--- src/rtl/fofb_cc_tester_pkg.sv ---
// Shared constants, state encodings and helpers for the FOFB CC link tester.
package fofb_cc_tester_pkg;

   localparam logic [15:0] IdleWord = 16'h50BC;
   localparam logic [1:0]  IdleK    = 2'b01;
   localparam logic [15:0] SopWord  = 16'h5CFB;
   localparam logic [1:0]  SopK     = 2'b01;
   localparam logic [15:0] EopWord  = 16'hFDFE;
   localparam logic [1:0]  EopK     = 2'b11;
   localparam logic [1:0]  DataK    = 2'b00;

   localparam logic [15:0] CrcPoly  = 16'h1021;
   localparam logic [15:0] CrcInit  = 16'hFFFF;

   localparam int unsigned PayloadLen  = 7;
   localparam logic [2:0]  PayloadLast = 3'(PayloadLen - 1);

   typedef enum logic [2:0] {
      TxIdle,
      TxGap,
      TxSop,
      TxPayload,
      TxCrc,
      TxEop,
      TxDone
   } tx_state_e;

   typedef enum logic [1:0] {
      RxHunt,
      RxCapture,
      RxCheckCrc,
      RxCheckEop
   } rx_state_e;

   function automatic logic [15:0] sat_inc(input logic [15:0] v);
      return (v == 16'hFFFF) ? v : v + 16'd1;
   endfunction

endpackage

--- src/rtl/fofb_cc_crc16.sv ---
// Combinational CRC-16-CCITT update over one 16-bit word, MSB first.
module fofb_cc_crc16
   import fofb_cc_tester_pkg::*;
(
   input  logic [15:0] crc_in,
   input  logic [15:0] data,
   output logic [15:0] crc_out
);

   logic [15:0] c;

   always_comb begin
      c = crc_in;
      for (int i = 15; i >= 0; i--) begin
         if (c[15] ^ data[i]) begin
            c = {c[14:0], 1'b0} ^ CrcPoly;
         end else begin
            c = {c[14:0], 1'b0};
         end
      end
      crc_out = c;
   end

endmodule

--- src/rtl/fofb_cc_top_tester.sv ---
// FOFB CC link tester: timeframe generator, packet transmitter and packet checker.
module fofb_cc_top_tester
   import fofb_cc_tester_pkg::*;
#(
   parameter int unsigned TEST_DURATION = 3,
   parameter int unsigned TF_PERIOD     = 10072,
   parameter int unsigned TF_END        = 7500,
   parameter logic [15:0] NODE_ID       = 16'd4,
   parameter int unsigned TX_IDLE_NUM   = 6
) (
   input  logic        txusrclk2_i,
   input  logic        mgtreset_n_i,
   input  logic [15:0] rx_data_i,
   input  logic [1:0]  rx_charisk_i,
   output logic [15:0] tx_data_o,
   output logic [1:0]  tx_charisk_o,
   output logic        fai_fa_block_start_o,
   output logic        fai_fa_data_valid_o,
   output logic [15:0] fai_fa_d_o,
   output logic        timeframe_start_o,
   output logic        timeframe_end_o,
   output logic [15:0] err_count_o,
   output logic [15:0] rx_count_o,
   output logic        test_done_o,
   output logic        test_pass_o
);

   // ---------------- timeframe generation ----------------
   logic        active_q;
   logic [31:0] tf_cnt_q, tf_number_q, end_cnt_q;
   logic        done_q;
   logic        tf_start, tf_end, done_next;

   assign tf_start  = active_q && (tf_cnt_q == 32'd0);
   assign tf_end    = active_q && (tf_cnt_q == TF_END);
   // The end pulse is accounted before a coincident start can launch a packet.
   assign done_next = done_q || (tf_end && (end_cnt_q == TEST_DURATION - 1));

   always_ff @(posedge txusrclk2_i) begin
      if (!mgtreset_n_i) begin
         active_q    <= 1'b0;
         tf_cnt_q    <= 32'd0;
         tf_number_q <= 32'd0;
         end_cnt_q   <= 32'd0;
         done_q      <= 1'b0;
      end else begin
         active_q <= 1'b1;
         if (active_q) begin
            if (tf_cnt_q == TF_PERIOD - 1) begin
               tf_cnt_q    <= 32'd0;
               tf_number_q <= tf_number_q + 32'd1;
            end else begin
               tf_cnt_q <= tf_cnt_q + 32'd1;
            end
         end
         if (tf_end && !done_q) end_cnt_q <= end_cnt_q + 32'd1;
         done_q <= done_next;
      end
   end

   // ---------------- transmitter ----------------
   tx_state_e   tx_state_q;
   logic [15:0] tx_data_q, tx_crc_q, tx_crc_next, payload_word;
   logic [1:0]  tx_k_q;
   logic [31:0] gap_cnt_q, frame_no_q;
   logic [2:0]  tx_idx_q, pl_sel;

   // Selects the payload word to be presented in the next cycle.
   always_comb begin
      pl_sel = (tx_state_q == TxPayload) ? tx_idx_q + 3'd1 : 3'd0;
      case (pl_sel)
         3'd0:    payload_word = NODE_ID;
         3'd1:    payload_word = frame_no_q[31:16];
         3'd2:    payload_word = frame_no_q[15:0];
         3'd3:    payload_word = ~frame_no_q[31:16];
         3'd4:    payload_word = ~frame_no_q[15:0];
         3'd5:    payload_word = tf_number_q[31:16];
         default: payload_word = tf_number_q[15:0];
      endcase
   end

   fofb_cc_crc16 u_tx_crc (
      .crc_in  (tx_crc_q),
      .data    (tx_data_q),
      .crc_out (tx_crc_next)
   );

   always_ff @(posedge txusrclk2_i) begin
      if (!mgtreset_n_i) begin
         tx_state_q <= TxIdle;
         tx_data_q  <= IdleWord;
         tx_k_q     <= IdleK;
         gap_cnt_q  <= 32'd0;
         tx_idx_q   <= 3'd0;
         frame_no_q <= 32'd0;
         tx_crc_q   <= CrcInit;
      end else begin
         unique case (tx_state_q)
            TxIdle: begin
               if (done_next) begin
                  tx_state_q <= TxDone;
               end else if (tf_start) begin
                  gap_cnt_q <= 32'd0;
                  if (TX_IDLE_NUM == 0) begin
                     tx_state_q <= TxSop;
                     tx_data_q  <= SopWord;
                     tx_k_q     <= SopK;
                  end else begin
                     tx_state_q <= TxGap;
                  end
               end
            end
            TxGap: begin
               if (gap_cnt_q == TX_IDLE_NUM - 1) begin
                  tx_state_q <= TxSop;
                  tx_data_q  <= SopWord;
                  tx_k_q     <= SopK;
               end else begin
                  gap_cnt_q <= gap_cnt_q + 32'd1;
               end
            end
            TxSop: begin
               tx_state_q <= TxPayload;
               tx_idx_q   <= 3'd0;
               tx_data_q  <= payload_word;
               tx_k_q     <= DataK;
               tx_crc_q   <= CrcInit;
            end
            TxPayload: begin
               tx_crc_q <= tx_crc_next;
               if (tx_idx_q == PayloadLast) begin
                  tx_state_q <= TxCrc;
                  tx_data_q  <= tx_crc_next;
               end else begin
                  tx_idx_q  <= tx_idx_q + 3'd1;
                  tx_data_q <= payload_word;
               end
            end
            TxCrc: begin
               tx_state_q <= TxEop;
               tx_data_q  <= EopWord;
               tx_k_q     <= EopK;
            end
            TxEop: begin
               frame_no_q <= frame_no_q + 32'd1;
               tx_data_q  <= IdleWord;
               tx_k_q     <= IdleK;
               tx_state_q <= done_next ? TxDone : TxIdle;
            end
            TxDone: begin
               tx_data_q <= IdleWord;
               tx_k_q    <= IdleK;
            end
         endcase
      end
   end

   // ---------------- receiver ----------------
   rx_state_e   rx_state_q;
   logic [2:0]  rx_idx_q;
   logic [15:0] rx_crc_q, rx_crc_next, err_q, rxc_q, fa_d_q;
   logic        fa_valid_q, fa_bs_q;
   logic        is_sop, is_eop;

   assign is_sop = (rx_data_i == SopWord) && (rx_charisk_i == SopK);
   assign is_eop = (rx_data_i == EopWord) && (rx_charisk_i == EopK);

   fofb_cc_crc16 u_rx_crc (
      .crc_in  (rx_crc_q),
      .data    (rx_data_i),
      .crc_out (rx_crc_next)
   );

   always_ff @(posedge txusrclk2_i) begin
      if (!mgtreset_n_i) begin
         rx_state_q <= RxHunt;
         rx_idx_q   <= 3'd0;
         rx_crc_q   <= CrcInit;
         err_q      <= 16'd0;
         rxc_q      <= 16'd0;
         fa_valid_q <= 1'b0;
         fa_bs_q    <= 1'b0;
         fa_d_q     <= 16'd0;
      end else begin
         fa_valid_q <= 1'b0;
         fa_bs_q    <= 1'b0;
         fa_d_q     <= 16'd0;
         if (rx_state_q != RxHunt && is_sop) begin
            // An SOP inside a packet is an error but also the start of a new one.
            err_q      <= sat_inc(err_q);
            rx_state_q <= RxCapture;
            rx_idx_q   <= 3'd0;
            rx_crc_q   <= CrcInit;
         end else begin
            unique case (rx_state_q)
               RxHunt: begin
                  if (is_sop) begin
                     rx_state_q <= RxCapture;
                     rx_idx_q   <= 3'd0;
                     rx_crc_q   <= CrcInit;
                  end
               end
               RxCapture: begin
                  if (rx_charisk_i != DataK) begin
                     err_q      <= sat_inc(err_q);
                     rx_state_q <= RxHunt;
                  end else begin
                     fa_valid_q <= 1'b1;
                     fa_bs_q    <= (rx_idx_q == 3'd0);
                     fa_d_q     <= rx_data_i;
                     rx_crc_q   <= rx_crc_next;
                     if (rx_idx_q == PayloadLast) rx_state_q <= RxCheckCrc;
                     else                         rx_idx_q   <= rx_idx_q + 3'd1;
                  end
               end
               RxCheckCrc: begin
                  if (rx_charisk_i != DataK || rx_data_i != rx_crc_q) begin
                     err_q      <= sat_inc(err_q);
                     rx_state_q <= RxHunt;
                  end else begin
                     rx_state_q <= RxCheckEop;
                  end
               end
               RxCheckEop: begin
                  if (is_eop) rxc_q <= sat_inc(rxc_q);
                  else        err_q <= sat_inc(err_q);
                  rx_state_q <= RxHunt;
               end
            endcase
         end
      end
   end

   assign tx_data_o            = tx_data_q;
   assign tx_charisk_o         = tx_k_q;
   assign fai_fa_block_start_o = fa_bs_q;
   assign fai_fa_data_valid_o  = fa_valid_q;
   assign fai_fa_d_o           = fa_d_q;
   assign timeframe_start_o    = tf_start;
   assign timeframe_end_o      = tf_end;
   assign err_count_o          = err_q;
   assign rx_count_o           = rxc_q;
   assign test_done_o          = done_q;
   assign test_pass_o          = done_q && (err_q == 16'd0) && ({16'd0, rxc_q} >= TEST_DURATION);

endmodule

--- config.mk ---
export PLATFORM = asap7
export DESIGN_NAME = fofb_cc_top_tester
export DESIGN_NICKNAME = d
export VERILOG_FILES = /design/src/rtl/fofb_cc_tester_pkg.sv /design/src/rtl/fofb_cc_crc16.sv /design/src/rtl/fofb_cc_top_tester.sv
export SDC_FILE = /design/constraint.sdc
export NUM_CORES = 1
export LEC_CHECK = 0
export ABC_AREA = 1
export BUFFER_PORTS_ARGS = -buffer_cell BUFx4_ASAP7_75t_R
export CAP_MARGIN = 20
export CORE_ASPECT_RATIO = 1.75
export CORE_MARGIN = 1
export CORE_UTILIZATION = 30
export CORNER = WC
export DETAILED_ROUTE_END_ITERATION = 7
export GPL_ROUTABILITY_DRIVEN = 1
export SLEW_MARGIN = 20
export SYNTH_ARGS = -nofsm -noshare
export SYNTH_HDL_FRONTEND = slang
export SYNTH_SLANG_ARGS = --single-unit
--- constraint.sdc ---
# times in ps, capacitances in fF
create_clock -name txusrclk2_i -period 420 [get_ports txusrclk2_i]
set_input_delay 84 -clock txusrclk2_i [delete_from_list [all_inputs] [get_ports txusrclk2_i]]
set_output_delay 84 -clock txusrclk2_i [all_outputs]
set_load 0.5 [all_outputs]
# Word level (Yosys, flattened, before mapping)
# Cells that the tools add are included.
[word_totals] input_bits=20 ff_bits=273 out_inout_bits=72
[classes] add_sub_neg=9 n_mux=74 magnitude_cmp=1 n_bitwise=70 reduce_logical=43 n_eq_ne=43
[ops] operator="$mux W13" count=32
[ops] operator="$add A32 B1 Y32 const B" count=5
[ops] operator="$mux W16" count=9
[ops] operator="$mux W32" count=4
[ops] operator="$not A3 Y3" count=32
[ops] operator="$pmux W16 S6" count=1
[ops] operator="$pmux W16 S5" count=1
[ops] operator="$pmux W16 S2" count=2
[ops] operator="$pmux W32 S2" count=1
[ops] operator="$eq A16 B16 Y1 const B" count=3
[ops] operator="$pmux W16 S3" count=1
[ops] operator="$add A16 B1 Y16 const B" count=2
[ops] operator="$eq A32 B13 Y1 const B" count=1
[ops] operator="$eq A32 B14 Y1 const B" count=1
[ops] operator="$eq A32 B2 Y1 const B" count=1
[ops] operator="$eq A32 B3 Y1 const B" count=1
[ops] operator="$logic_not A32 Y1" count=1
[ops] operator="$not A16 Y16" count=2
[ops] operator="$xor A1 B1 Y1" count=32
[ops] operator="$mux W3" count=10
[ops] operator="$eq A3 B3 Y1 const B" count=7
[ops] operator="$reduce_and A4 Y1" count=5
[ops] operator="$ne A3 B3 Y1 const B" count=6
[ops] operator="$pmux W3 S6" count=1
[ops] operator="other kinds (31)" count=79

# Logic depth before layout (Yosys ltp)
# Gate-level depths: netlist of the first run.
[logic_depth] word_depth=34 mapped_depth=13 mapped_depth_nobuf=11

# Hierarchy
# A second synthesis of the first run with hierarchy kept.
[unflattened] cells_unflattened=2409 hier_area_um2=285.783
[by_module_without_submodules] module="fofb_cc_top_tester" n_inst=1 area_each_um2=257.585 seq_area_each_um2=79.607 cells_each=2175
[by_module_without_submodules] module="fofb_cc_crc16" n_inst=2 area_each_um2=14.099 seq_area_each_um2=0.000 cells_each=117

# Worst setup path after synthesis of the first run
# OpenSTA, ideal clock, no wires.
[synth_timing] path_type="reg-to-reg" start="reg tx_state_q[2]" end="reg frame_no_q[21]" t_required_ps=390.9 n_path_buf=0 setup_slack_ps=-61.9 stages_incl_launch_ff=10 arrival_ps=452.7 path_cell_list="DFFHQNx1 -> INVx3 -> NAND2x1 -> NOR2x1 -> AND3x1 -> AND3x1 -> AND3x4 -> INVx1 -> OA21x2 -> NOR2x1"
[synth_via] elab_chain_len=1
[synth_rtl] element="from (decl)" line="fofb_cc_top_tester.sv:62" rtl="tx_state_e tx_state_q;"
[synth_rtl] element="from (signal assigned)" line="fofb_cc_top_tester.sv:90" rtl="tx_state_q <= TxIdle;"
[synth_rtl] element="from (signal assigned)" line="fofb_cc_top_tester.sv:101" rtl="tx_state_q <= TxDone;"
[synth_rtl] element="from (signal assigned)" line="fofb_cc_top_tester.sv:105" rtl="tx_state_q <= TxSop;"
[synth_rtl] element="$eq A3 B3 Y1" line="fofb_cc_top_tester.sv:98" rtl="unique case (tx_state_q)"
[synth_rtl] element="to (signal assigned)" line="fofb_cc_top_tester.sv:145" rtl="frame_no_q <= frame_no_q + 32'd1;"
[synth_rtl] element="to (decl)" line="fofb_cc_top_tester.sv:65" rtl="logic [31:0] gap_cnt_q, frame_no_q;"
# Every way passes these cells.
# A chain may end at the register's enable or synchronous reset.

# Worst setup path after layout of the first run
[layout_timing] start="reg active_q" end="out timeframe_end_o"
[layout_via] elab_chain_len=1
[layout_rtl] element="from (decl)" line="fofb_cc_top_tester.sv:29" rtl="logic active_q;"
[layout_rtl] element="from (signal assigned)" line="fofb_cc_top_tester.sv:41" rtl="active_q <= 1'b0;"
[layout_rtl] element="from (signal assigned)" line="fofb_cc_top_tester.sv:47" rtl="active_q <= 1'b1;"
[layout_rtl] element="$logic_and A1 B1 Y1" line="fofb_cc_top_tester.sv:35" rtl="assign tf_end = active_q && (tf_cnt_q == TF_END);"
[layout_rtl] element="to (decl)" line="fofb_cc_top_tester.sv:21" rtl="output logic timeframe_end_o,"
# Every way passes these cells.

==> load_flow_metrics.sql, run 1 <==
INSERT INTO impl_metrics (metric_group, metric, value, unit) VALUES
('floorplanning', 'floorplan.rows', '144', ''),
('global_route', 'global_route.usage.total', '0.0751', ''),
('logic_synthesis', 'synthesis.area_per_instance', '0.119', 'um^2'),
('finish', 'final_stage_net_count', '2888', ''),
('route', 'detailroute.wirelength.m4', '307', 'um'),
('setup_path', 'worstPathArrival', '446', 'ps'),
('setup_path', 'crit_path_max_fanout', '3', ''),
('setup_path', 'crit_path_cell_trace', 'NOR2x1 -> NAND3x1 -> INVx2 -> BUFx2 -> NAND2x1 -> NOR2x2 -> BUFx6f -> BUFx6f', ''),
('clock_tree', 'cts_tree', 'done', ''),
('power_and_ir_drop', 'p_per_area', '6800', 'mW/mm^2'),
('setup_path', 'required', '336', 'ps'),
('finish', 'commonest_non_fill_non_tap_cell_in_the_layout', 'BUFx2', ''),
('finish', 'layout_common_cells', 'BUFx2 (458), DFFHQNx1 (272), INVx1 (265)', ''),
('setup_path', 'startpoint_type', 'flip-flop', ''),
('power_and_ir_drop', 'power.switching_fraction', '0.342', ''),
('timing', 'timing.setup.tns', '-7371', 'ps'),
('timing', 'max_freq', '1890', 'MHz'),
('route', 'route.detailed.vias_per_inst', '6.51', ''),
('logic_synthesis', 'synth_largest_area_cell', 'DFFHQNx1', ''),
('setup_path', 'path_delay_family', 'simple AND/OR/NAND/NOR gates', ''),
('placement', 'buffer_ports.inserted', '91', ''),
('logic_synthesis', 'post_synth_main_area_contributors', 'DFFHQNx1 (30%), XOR2x2 (7.1%), NOR2x1 (6.8%)', ''),
('route', 'routedLengthm2', '2.09', 'mm'),
('power_and_ir_drop', 'power.internal', '1.53', 'mW'),
('setup_path', 'critical-path-max-stage-delay', '98', 'ps'),
('placement', 'gp_congestion', '0.571', ''),
('global_route', 'overflow', '0', ''),
('status', 'failed_checks', 'setup timing', ''),
('global_route', 'number_of_global_route_vias_before_repair', '20300', ''),
('timing', 'maxSlewViolCount', '0', ''),
('power_and_ir_drop', 'cellLeakagePower', '5430', 'nW'),
('global_route', 'grt_pass1_wl', '9.86', 'mm'),
('floorplanning', 'floorplan.core_area', '869', 'um^2'),
('route', 'detailedRoute.firstIterationViolations', '224', ''),
('route', 'wl_per_cell', '2.01', 'um'),
('floorplanning', 'die_w', '24.4', 'um'),
('finish', 'post-route-cell-area', '344', 'um^2'),
('logic_synthesis', 'synth.yosys.warnings', '1', ''),
('timing', 'finalHoldWorstSlack', '21.9', 'ps'),
('status', 'run_status', 'finished, violations left', ''),
('clock_tree', 'clock_tree.buffer_depth', '3', ''),
('clock_tree', 'numCtsBuffers', '17', ''),
('power_and_ir_drop', 'power_frac_clock', '0.211', ''),
('logic_synthesis', 'ys_types', '39', ''),
('logic_synthesis', 'syn_nets', '2241', ''),
('clock_tree', 'insertion_delay', '129', 'ps'),
('timing', 'hold_viol_final', '0', ''),
('setup_path', 'cp_max_delay_cell', 'DFFHQNx1', ''),
('timing', 'fin_skew', '14.0', 'ps'),
('job', 'drv.max_cap_violation_count', '0', ''),
('route', 'route.final.wire_length', '6.35', 'mm'),
('clock_tree', 'clk_pin_slew_worst_paths', '27', 'ps'),
('timing', 'setup_ws_post_layout', '-110', 'ps'),
('setup_path', 'critPathMostFrequentCell', 'BUFx6f', ''),
('logic_synthesis', 'count_of_mapped_cells_out_of_synthesis', '2221', ''),
('route', 'first_pass_iters', '4', ''),
('finish', 'layout.core_utilization', '0.395', ''),
('finish', 'nFillCells', '4115', ''),
('timing', 'final-setup-viol-count', '181', ''),
('power_and_ir_drop', 'irDropWorstVdd', '6.06', 'mV'),
('setup_path', 'worst_setup_path_end_kind', 'output pin', ''),
('power_and_ir_drop', 'combPwrFrac', '0.493', ''),
('route', 'postRouteAntennaNets', '0', ''),
('timing', 'layout_worst_path_cycle_share', '1.26', ''),
('clock_tree', 'cts_htree_levels', '1', ''),
('placement', 'detailedPlacementHpwl', '4.98', 'mm'),
('logic_synthesis', 'synth.yosys.seq_area_share', '0.302', ''),
('global_route', 'largest_net_degree_at_the_start_of_global_routing', '52', ''),
('floorplanning', 'start_util', '0.303', ''),
('floorplanning', 'floorplan.die_area', '0.00101', 'mm^2'),
('placement', 'post_dp_cell_area', '318', 'um^2');
==> tightest hold or removal path: cells and delay by family <==
family / cells / cell delay (ps)
buffers and inverters: 1 / 50
AOI/OAI and AO/OA: 2 / 31
==> cell families (layout without fill, tap and decap cells) <==
group	count (synthesis)	after routing	synth area share
simple gates	853	853	0.306
flops	273	273	0.302
buf+inv	404	1061	0.0806
xor+xnor	141	141	0.0858
compound gates	550	550	0.225
==> cell usage after synthesis <==
cell type / number
BUFx3: 11
OR5x1: 2
BUFx6f: 4
OA21x2: 108
AO21x1: 133
INVx2: 17
AND3x1: 161
AO22x1: 1
AO221x1: 1
AND4x1: 60
NAND3x2: 1
INVx1: 297
AND2x2: 117
OR2x2: 4
AND2x4: 3
INVx3: 1
OR3x1: 18
AOI22x1: 7
AND5x1: 7
OR4x1: 11
NAND3x1: 25
AOI21x1: 141
BUFx5: 1
XOR2x2: 116
AND3x4: 3
XNOR2x2: 25
NAND2x2: 3
OAI21x1: 138
AOI211x1: 7
NOR2x2: 7
DFFHQNx1: 273
OAI22x1: 2
NAND2x1: 204
OA211x2: 12
BUFx2: 71
NOR2x1: 205
INVx4: 1
NOR3x1: 22
BUFx12f: 1
==> path summary, 6_finish.rpt <==
kind / slack [ps] / to / from / cells after the start
min reg2reg: 84 / rx_idx_q[2] / rx_idx_q[2] / 1
min: 22 / end_cnt_q[30] / mgtreset_n_i / 3
max: -110 / timeframe_end_o / active_q / 8
max reg2reg: -82 / end_cnt_q[4] / tf_cnt_q[17] / 13
==> metal layers <==
layer | share of wire | track usage | vias up
M1 | - | - | 8536
M2 | 0.33 | 0.136 | 11400
M3 | 0.60 | 0.193 | 597
M4 | 0.048 | 0.0121 | 84
M5 | 0.020 | 0.0137 | 0
M6 | 0 | 0 | 0
M7 | 0 | 0 | -
==> through the flow <==
stage                     instances  setup slack, ps  power (mW)
after global placement         3022            -53.7        1.78
after global routing           3166             -128        2.40
after detailed placement       3022            -54.7        1.78
final                          3166             -110        2.34
after CTS                      3123             -115        2.30
after floorplan                2221            -51.2        1.53
==> power groups by stage <==
stage / clock [mW] / combinational, mW / sequential (mW)
after floorplan: 0 / 0.814 / 0.715
after global placement: 0 / 1.06 / 0.715
after detailed placement: 0 / 1.06 / 0.715
after CTS: 0.499 / 1.11 / 0.694
after global routing: 0.517 / 1.19 / 0.695
final: 0.493 / 1.15 / 0.693
==> flip-flops by register name, summed over array words and instances (netlist names) <==
register	flops
end_cnt_q	32
frame_no_q	32
gap_cnt_q	32
tf_cnt_q	32
tf_number_q	32
err_count_o	16
fai_fa_d_o	16
rx_count_o	16
rx_crc_q	16
tx_crc_q	16
tx_data_o	16
rx_idx_q	3
tx_idx_q	3
tx_state_q	3
rx_state_q	2
tx_charisk_o	2
active_q	1
fai_fa_block_start_o	1
fai_fa_data_valid_o	1
test_done_o	1
==> layout make-up <==
class	count	area, um^2	area share
Multi-Input combinational cell	1544	169	0.493
Sequential cell	273	79.6	0.232
Timing Repair Buffer	714	63.4	0.185
Inverter	316	15.0	0.0438
Tap cell	288	8.40	0.0244
Clock buffer	21	6.08	0.0177
Clock inverter	8	1.34	0.00390
Timing Repair inverter	2	0.175	0.000509
==> what timing repair did <==
action	4_1_cts	5_1_grt
setup buffers	51	47
setup endpoints to repair	197	217
pin swaps	92	65
gates resized for setup	157	110
endpoints found under the hold margin	12	1
gates cloned	10	1
hold buffers	12	1
Power figures use the tool's default switching activity.
==> run 2: changes to the inputs <==
BUFFER_PORTS_ARGS = default   (was -buffer_cell BUFx4_ASAP7_75t_R)
CORE_MARGIN = 2.5   (was 1)
DONT_BUFFER_PORTS = 1   (was default)
==> run 2 against run 1 <==
Against the previous run:
- the flow still finishes with violations (setup timing)
- global-route usage down 1.1 points
- die area up 20%
- first-iteration DRC count up 25%
- critical path type unchanged
- register-to-register slack better by 2 ps
- cell count down 3.2%
- total power down 4.0%
- wire length up 4.0%
- non-clock buffer count down 102
- via count down 0.99%
- combinational power down 4%
==> load_flow_metrics.sql, run 2 (same netlist as run 1, synthesis figures left out) <==
INSERT INTO impl_metrics (metric_group, metric, value, unit) VALUES
('route', 'vias', '20400', ''),
('finish', 'flow.area_growth_from_synthesis', '25.7', '%'),
('status', 'run_status', 'finished, violations left', ''),
('setup_path', 'worst-r2r-cell-count', '12', ''),
('global_route', 'largest_net_degree_at_the_start_of_global_routing', '55', ''),
('placement', 'detailedPlacementHpwl', '5.11', 'mm'),
('route', 'detailedRoute.firstIterationViolations', '281', ''),
('clock_tree', 'clock_tree.buffer_depth', '3', ''),
('finish', 'nFillCells', '4072', ''),
('timing', 'fin_skew', '13.1', 'ps'),
('global_route', 'global_route.usage.total', '0.0637', ''),
('setup_path', 'worst_setup_path_end_kind', 'output pin', ''),
('floorplanning', 'floorplan.die_area', '0.00121', 'mm^2'),
('finish', 'layout_common_cells', 'BUFx2 (461), DFFHQNx1 (272), INVx1 (269)', ''),
('finish', 'final_stage_net_count', '2788', ''),
('clock_tree', 'cts_tree', 'done', ''),
('power_and_ir_drop', 'p_per_area', '6770', 'mW/mm^2'),
('setup_path', 'startpoint_type', 'flip-flop', ''),
('floorplanning', 'io_pins', '92', ''),
('setup_path', 'worstPathArrival', '424', 'ps'),
('status', 'failed_checks', 'setup timing', ''),
('clock_tree', 'numCtsBuffers', '17', ''),
('worst_hold_path', 'hold_start', 'mgtreset_n_i', ''),
('power_and_ir_drop', 'cellLeakagePower', '5000', 'nW'),
('clock_tree', 'insertion_delay', '128', 'ps'),
('route', 'wl_per_cell', '2.15', 'um'),
('timing', 'hold_viol_final', '0', ''),
('finish', 'multiInputGateArea', '170', 'um^2'),
('worst_hold_path', 'timing.hold.worst.class', 'input pin to flip-flop', ''),
('power_and_ir_drop', 'power', '2.24', 'mW'),
('timing', 'final-setup-viol-count', '191', ''),
('placement', 'placedCellCount', '2910', ''),
('placement', 'preCtsSetupSlack', '-33.0', 'ps'),
('floorplanning', 'floorplan.core_area', '869', 'um^2'),
('global_route', 'grt_pass1_wl', '10.1', 'mm'),
('global_route', 'number_of_global_route_vias_before_repair', '20100', ''),
('route', 'first_pass_iters', '3', ''),
('finish', 'n_antenna_cell', '0', ''),
('clock_tree', 'cts_htree_levels', '1', ''),
('worst_hold_path', 'min_path_cells', '4', ''),
('timing', 'max-slew-margin-rel', '0.401', ''),
('timing', 'max_freq', '1970', 'MHz'),
('setup_path', 'launching_instance_or_port_of_the_critical_path', 'tf_cnt_q[16]', ''),
('placement', 'gp_congestion', '0.576', ''),
('floorplanning', 'floorplan.rows', '144', ''),
('power_and_ir_drop', 'irDropWorstVdd', '6.83', 'mV'),
('timing', 'setup_ws_post_layout', '-87.6', 'ps'),
('clock_tree', 'cts.root.buffer_cell', 'BUFx8', ''),
('setup_path', 'crit_type', 'flip-flop to output pin', ''),
('setup_path', 'cp_max_delay_cell', 'DFFHQNx1', ''),
('setup_path', 'critical-path-max-stage-delay', '86', 'ps'),
('route', 'route.final.wire_length', '6.60', 'mm'),
('floorplanning', 'start_util', '0.303', ''),
('timing', 'setup_repair_after_global_routing_missed_its_margin', 'yes', ''),
('finish', 'final_cells', '3066', ''),
('setup_path', 'required', '336', 'ps'),
('timing', 'layout_worst_path_cycle_share', '1.21', ''),
('route', 'route.detailed.vias_per_inst', '6.65', ''),
('finish', 'layout-drive-gt1-share', '0.428', ''),
('route', 'postRouteAntennaNets', '0', ''),
('placement', 'buffer_ports.inserted', '0', ''),
('job', 'drv.max_cap_violation_count', '0', ''),
('finish', 'combined_flip_flop_and_latch_cell_area', '79.6', 'um^2'),
('global_route', 'overflow', '0', ''),
('floorplanning', 'die_y', '44.2', 'um'),
('clock_tree', 'clk_pin_slew_worst_paths', '23', 'ps'),
('timing', 'post-route-min-period', '508', 'ps'),
('timing', 'maxSlewViolCount', '0', ''),
('setup_path', 'crit-reg2reg-launch', 'tf_cnt_q[16]', ''),
('timing', 'timing_worst_slew_pin_value', '192', 'ps'),
('setup_path', 'crit_path_max_fanout', '3', ''),
('setup_path', 'crit_path_cell_trace', 'NAND2x1 -> NOR3x1 -> NAND2x1 -> NOR2x2 -> INVx3 -> NOR2x2 -> BUFx6f -> BUFx6f', ''),
('route', 'post_route_drc', '0', ''),
('clock_tree', 'tritoncts_num_sinks', '273', ''),
('floorplanning', 'die_w', '27.4', 'um'),
('finish', 'commonest_non_fill_non_tap_cell_in_the_layout', 'BUFx2', '');
-- run 2: changes by cell type in the layout (fill, tap and decap cells not counted), moves of 5 or more --
cell,change
AND2x2,+7
AND2x4,-6
AND3x2,+5
BUFx12f,-9
BUFx3,-8
BUFx4,-85
BUFx4f,-5
BUFx6f,+8
INVx5,-5
-- run 2: final timing paths --
kind | slack (ps) | to
min reg2reg | 80 | rx_crc_q[4]
max | -88 | timeframe_end_o
min | 12 | rx_crc_q[6]
max reg2reg | -80 | tf_number_q[2]
-- run 2: layout make-up --
class | instances | area share
inverters | 316 | 0.0449
clock inverters | 3 | 0.000968
repair buffers | 612 | 0.157
flip-flops and latches | 273 | 0.240
well taps | 288 | 0.0254
clock buffers | 26 | 0.0182
repair inverters | 1 | 0.000220
multi-input cells | 1547 | 0.513
-- run 2: timing repair --
item                                    4_1_cts  5_1_grt
gates cloned                                  6        3
pin swaps                                   120       77
setup buffers                                47       38
hold buffers                                 36        0
endpoints found under the setup margin      192      235
endpoints found under the hold margin        70        0
-- run 2: per-layer routing --
metal / GRT usage / wire (um) / up-vias / part of all wire
M7: 0 / 0 / - / 0
M6: 0 / 0 / 0 / 0
M5: 0.0128 / 163 / 0 / 0.025
M4: 0.0184 / 490 / 103 / 0.074
M3: 0.163 / 3880 / 699 / 0.59
M2: 0.108 / 2070 / 11300 / 0.31
M1: - / - / 8338 / -
-- run 2: through the flow --
step | area (um^2) | TNS, ps | hold WS, ps | utilization
detailed placement | 307 | -2581 | 80.3 | 0.354
global route | 331 | -9605 | 4.61 | 0.381
CTS | 325 | -6141 | 3.05 | 0.373
floorplan | 268 | -2834 | 68.0 | -
finish | 331 | -6797 | 11.8 | 0.381
global placement | 307 | -2218 | 78.7 | 0.354
-- run 2: power breakdown --
group	total (mW)	internal, mW	switching (mW)	leakage (nW)
Sequential	0.694	0.668	0.0250	721
Combinational	1.10	0.568	0.524	4150
Clock	0.454	0.233	0.221	132
Total	2.24	1.47	0.769	5000
-- run 2: worst max-delay path: cells and delay by family, from the launching register on --
kind | cells | cell delay (ps)
buffers and inverters | 3 | 69
DFF | 1 | 86
and+or+nand+nor | 5 | 139
==> run 3: changes to the inputs <==
==> constraint.sdc (replaced) <==
# times in ps, capacitances in fF
create_clock -name txusrclk2_i -period 420 [get_ports txusrclk2_i]
set_input_delay 21 -clock txusrclk2_i [delete_from_list [all_inputs] [get_ports txusrclk2_i]]
set_output_delay 21 -clock txusrclk2_i [all_outputs]
set_load 0.5 [all_outputs]
==> run 3 against run 2 <==
Against the previous run:
- largest power group unchanged
- die area is the same
- via count grew 1.7%
- non-clock buffer count grew 71
- clock power grew 3%
- clock skew grew 0.30 ps
- sequential cell count is the same
- the flow still finishes with violations (setup timing)
- core utilization grew 1.0 points
- highest routed layer unchanged
- sequential share of layout area shrank 0.63 points
==> load_flow_metrics.sql, run 3 (same netlist as run 1, synthesis figures left out) <==
INSERT INTO impl_metrics (metric_group, metric, value, unit) VALUES
('route', 'post_route_drc', '0', ''),
('finish', 'nFillCells', '4034', ''),
('timing', 'hold_viol_final', '0', ''),
('finish', 'final_stage_net_count', '2858', ''),
('finish', 'layout-drive-gt1-share', '0.451', ''),
('placement', 'post_dp_cell_area', '304', 'um^2'),
('timing', 'layout_worst_path_cycle_share', '1.09', ''),
('timing', 'maxSlewViolCount', '0', ''),
('route', 'detailroute.wirelength.m4', '482', 'um'),
('global_route', 'overflow', '0', ''),
('placement', 'gp_congestion', '0.566', ''),
('clock_tree', 'tritoncts_num_sinks', '273', ''),
('timing', 'final-setup-viol-count', '177', ''),
('timing', 'fin_skew', '13.3', 'ps'),
('global_route', 'number_of_global_route_vias_before_repair', '20400', ''),
('setup_path', 'worst_setup_path_end_kind', 'flip-flop', ''),
('global_route', 'global_route.usage.total', '0.0638', ''),
('setup_path', 'required', '513', 'ps'),
('route', 'vias', '20700', ''),
('floorplanning', 'die_w', '27.4', 'um'),
('setup_path', 'worstPathArrival', '553', 'ps'),
('placement', 'detailedPlacementHpwl', '5.05', 'mm'),
('floorplanning', 'floorplan.die_area', '0.00121', 'mm^2'),
('finish', 'layout.core_utilization', '0.391', ''),
('finish', 'post-route-cell-area', '340', 'um^2'),
('power_and_ir_drop', 'cellLeakagePower', '5200', 'nW'),
('clock_tree', 'cts_htree_levels', '1', ''),
('clock_tree', 'clk_pin_slew_worst_paths', '23', 'ps'),
('job', 'drv.max_cap_violation_count', '0', ''),
('placement', 'preCtsSetupSlack', '-42.0', 'ps'),
('placement', 'buffer_ports.inserted', '0', ''),
('floorplanning', 'die_y', '44.2', 'um'),
('global_route', 'largest_net_degree_at_the_start_of_global_routing', '99', ''),
('status', 'run_status', 'finished, violations left', ''),
('finish', 'commonest_non_fill_non_tap_cell_in_the_layout', 'BUFx2', ''),
('finish', 'combined_flip_flop_and_latch_cell_area', '79.6', 'um^2'),
('setup_path', 'critPathBufInv', '6', ''),
('setup_path', 'crit_type', 'flip-flop to flip-flop', ''),
('timing', 'timing_worst_slew_pin_value', '219', 'ps'),
('setup_path', 'cp_max_delay_cell', 'DFFHQNx1', ''),
('power_and_ir_drop', 'irDropWorstVdd', '6.29', 'mV'),
('power_and_ir_drop', 'p_per_area', '6780', 'mW/mm^2'),
('route', 'postRouteAntennaNets', '0', ''),
('clock_tree', 'cts.root.buffer_cell', 'BUFx8', ''),
('finish', 'multiInputGateArea', '172', 'um^2'),
('floorplanning', 'floorplan.core_area', '869', 'um^2'),
('route', 'detailedRoute.firstIterationViolations', '230', ''),
('clock_tree', 'numCtsBuffers', '17', ''),
('finish', 'layout_common_cells', 'BUFx2 (513), DFFHQNx1 (272), INVx1 (265)', ''),
('global_route', 'grt_pass1_wl', '10.2', 'mm'),
('route', 'route.m3.wl', '3.99', 'mm'),
('setup_path', 'r2r_setup_slack', '-39', 'ps'),
('clock_tree', 'clock_tree.buffer_depth', '3', ''),
('setup_path', 'critPathMostFrequentCell', 'BUFx6f', ''),
('setup_path', 'crit_path_cell_trace', 'INVx2 -> NOR3x1 -> NAND2x1 -> NOR2x2 -> BUFx6f -> BUFx6f -> NAND3x2 -> BUFx6f -> BUFx12f -> OR3x1 -> BUFx3 -> AOI211x1', ''),
('route', 'route.detailed.vias_per_inst', '6.61', ''),
('timing', 'setup_repair_after_global_routing_missed_its_margin', 'yes', ''),
('setup_path', 'crit_path_max_fanout', '5', ''),
('setup_path', 'path_delay_family', 'buffers and inverters', ''),
('status', 'failed_checks', 'setup timing', ''),
('timing', 'post-route-min-period', '459', 'ps'),
('floorplanning', 'start_util', '0.303', ''),
('clock_tree', 'cts_tree', 'done', ''),
('finish', 'flow.area_growth_from_synthesis', '29.1', '%'),
('route', 'route.final.wire_length', '6.70', 'mm'),
('route', 'routedLengthm2', '2.12', 'mm'),
('timing', 'setup_ws_post_layout', '-39.0', 'ps'),
('floorplanning', 'floorplan.rows', '144', ''),
('worst_hold_path', 'timing.hold.worst.class', 'input pin to flip-flop', ''),
('route', 'wl_per_cell', '2.14', 'um'),
('clock_tree', 'insertion_delay', '129', 'ps'),
('setup_path', 'startpoint_type', 'flip-flop', ''),
('finish', 'n_antenna_cell', '0', ''),
('setup_path', 'critical-path-max-stage-delay', '90', 'ps'),
('floorplanning', 'io_pins', '92', ''),
('timing', 'max_freq', '2180', 'MHz'),
('route', 'first_pass_iters', '4', ''),
('timing', 'max-slew-margin-rel', '0.315', '');
==> run 3: cell count changes in the layout (fill, tap and decap cells not counted), sizes merged <==
cell  delta
AND2     -1
BUF     +73
AND3     -1
==> run 3: repair_timing <==
item / in CTS / in global routing
hold buffers: 90 / 0
hold endpoints to repair: 140 / 0
endpoints found under the setup margin: 182 / 213
pin swaps: 99 / 122
setup buffers: 68 / 54
gates cloned: 7 / 7
==> run 3: worst paths after layout <==
kind	from	to	cells past startpoint
max	tf_cnt_q[23]	tf_number_q[5]	12
min	rx_data_i[8]	fai_fa_d_o[8]	5
max reg2reg	tf_cnt_q[23]	tf_number_q[5]	12
min reg2reg	rx_crc_q[4]	rx_crc_q[4]	1
==> run 3: per-layer routing <==
metal  vias up  GRT usage  share of wire
M1        8475          -              -
M2       11400      0.111           0.32
M3         764      0.165           0.60
M4          68     0.0162          0.072
M5           0    0.00868          0.016
M6           0          0              0
M7           -          0              0
==> run 3: cell type report <==
cell class,count,area share
Inverter,316,0.0443
Clock inverter,2,0.000643
Multi-Input combinational cell,1545,0.505
Clock buffer,28,0.0188
Timing Repair inverter,2,0.000514
Tap cell,288,0.0247
Timing Repair Buffer,683,0.172
Sequential cell,273,0.234
==> run 3: report_power, final <==
part	internal [mW]	switching [mW]
registers	0.668	0.0250
clock network	0.245	0.223
logic	0.601	0.538
total	1.51	0.786
==> run 3: stage by stage <==
stage / setup TNS, ps / hold slack, ps / power, mW / std cells
final: -3610 / 9.51 / 2.31 / 3137
after detailed placement: -2852 / 32.5 / 1.75 / 2883
after global placement: -2287 / 32.6 / 1.74 / 2883
after floorplan: -2828 / 4.98 / 1.53 / 2221
after global routing: -6474 / 2.72 / 2.37 / 3137
after CTS: -4838 / 0.288 / 2.26 / 3078
==> run 3: worst min-delay path, cell delays in order <==
cell	delay, ps
BUFx2	23
BUFx2	27
BUFx2	27
BUFx2	30
AND2x2	30
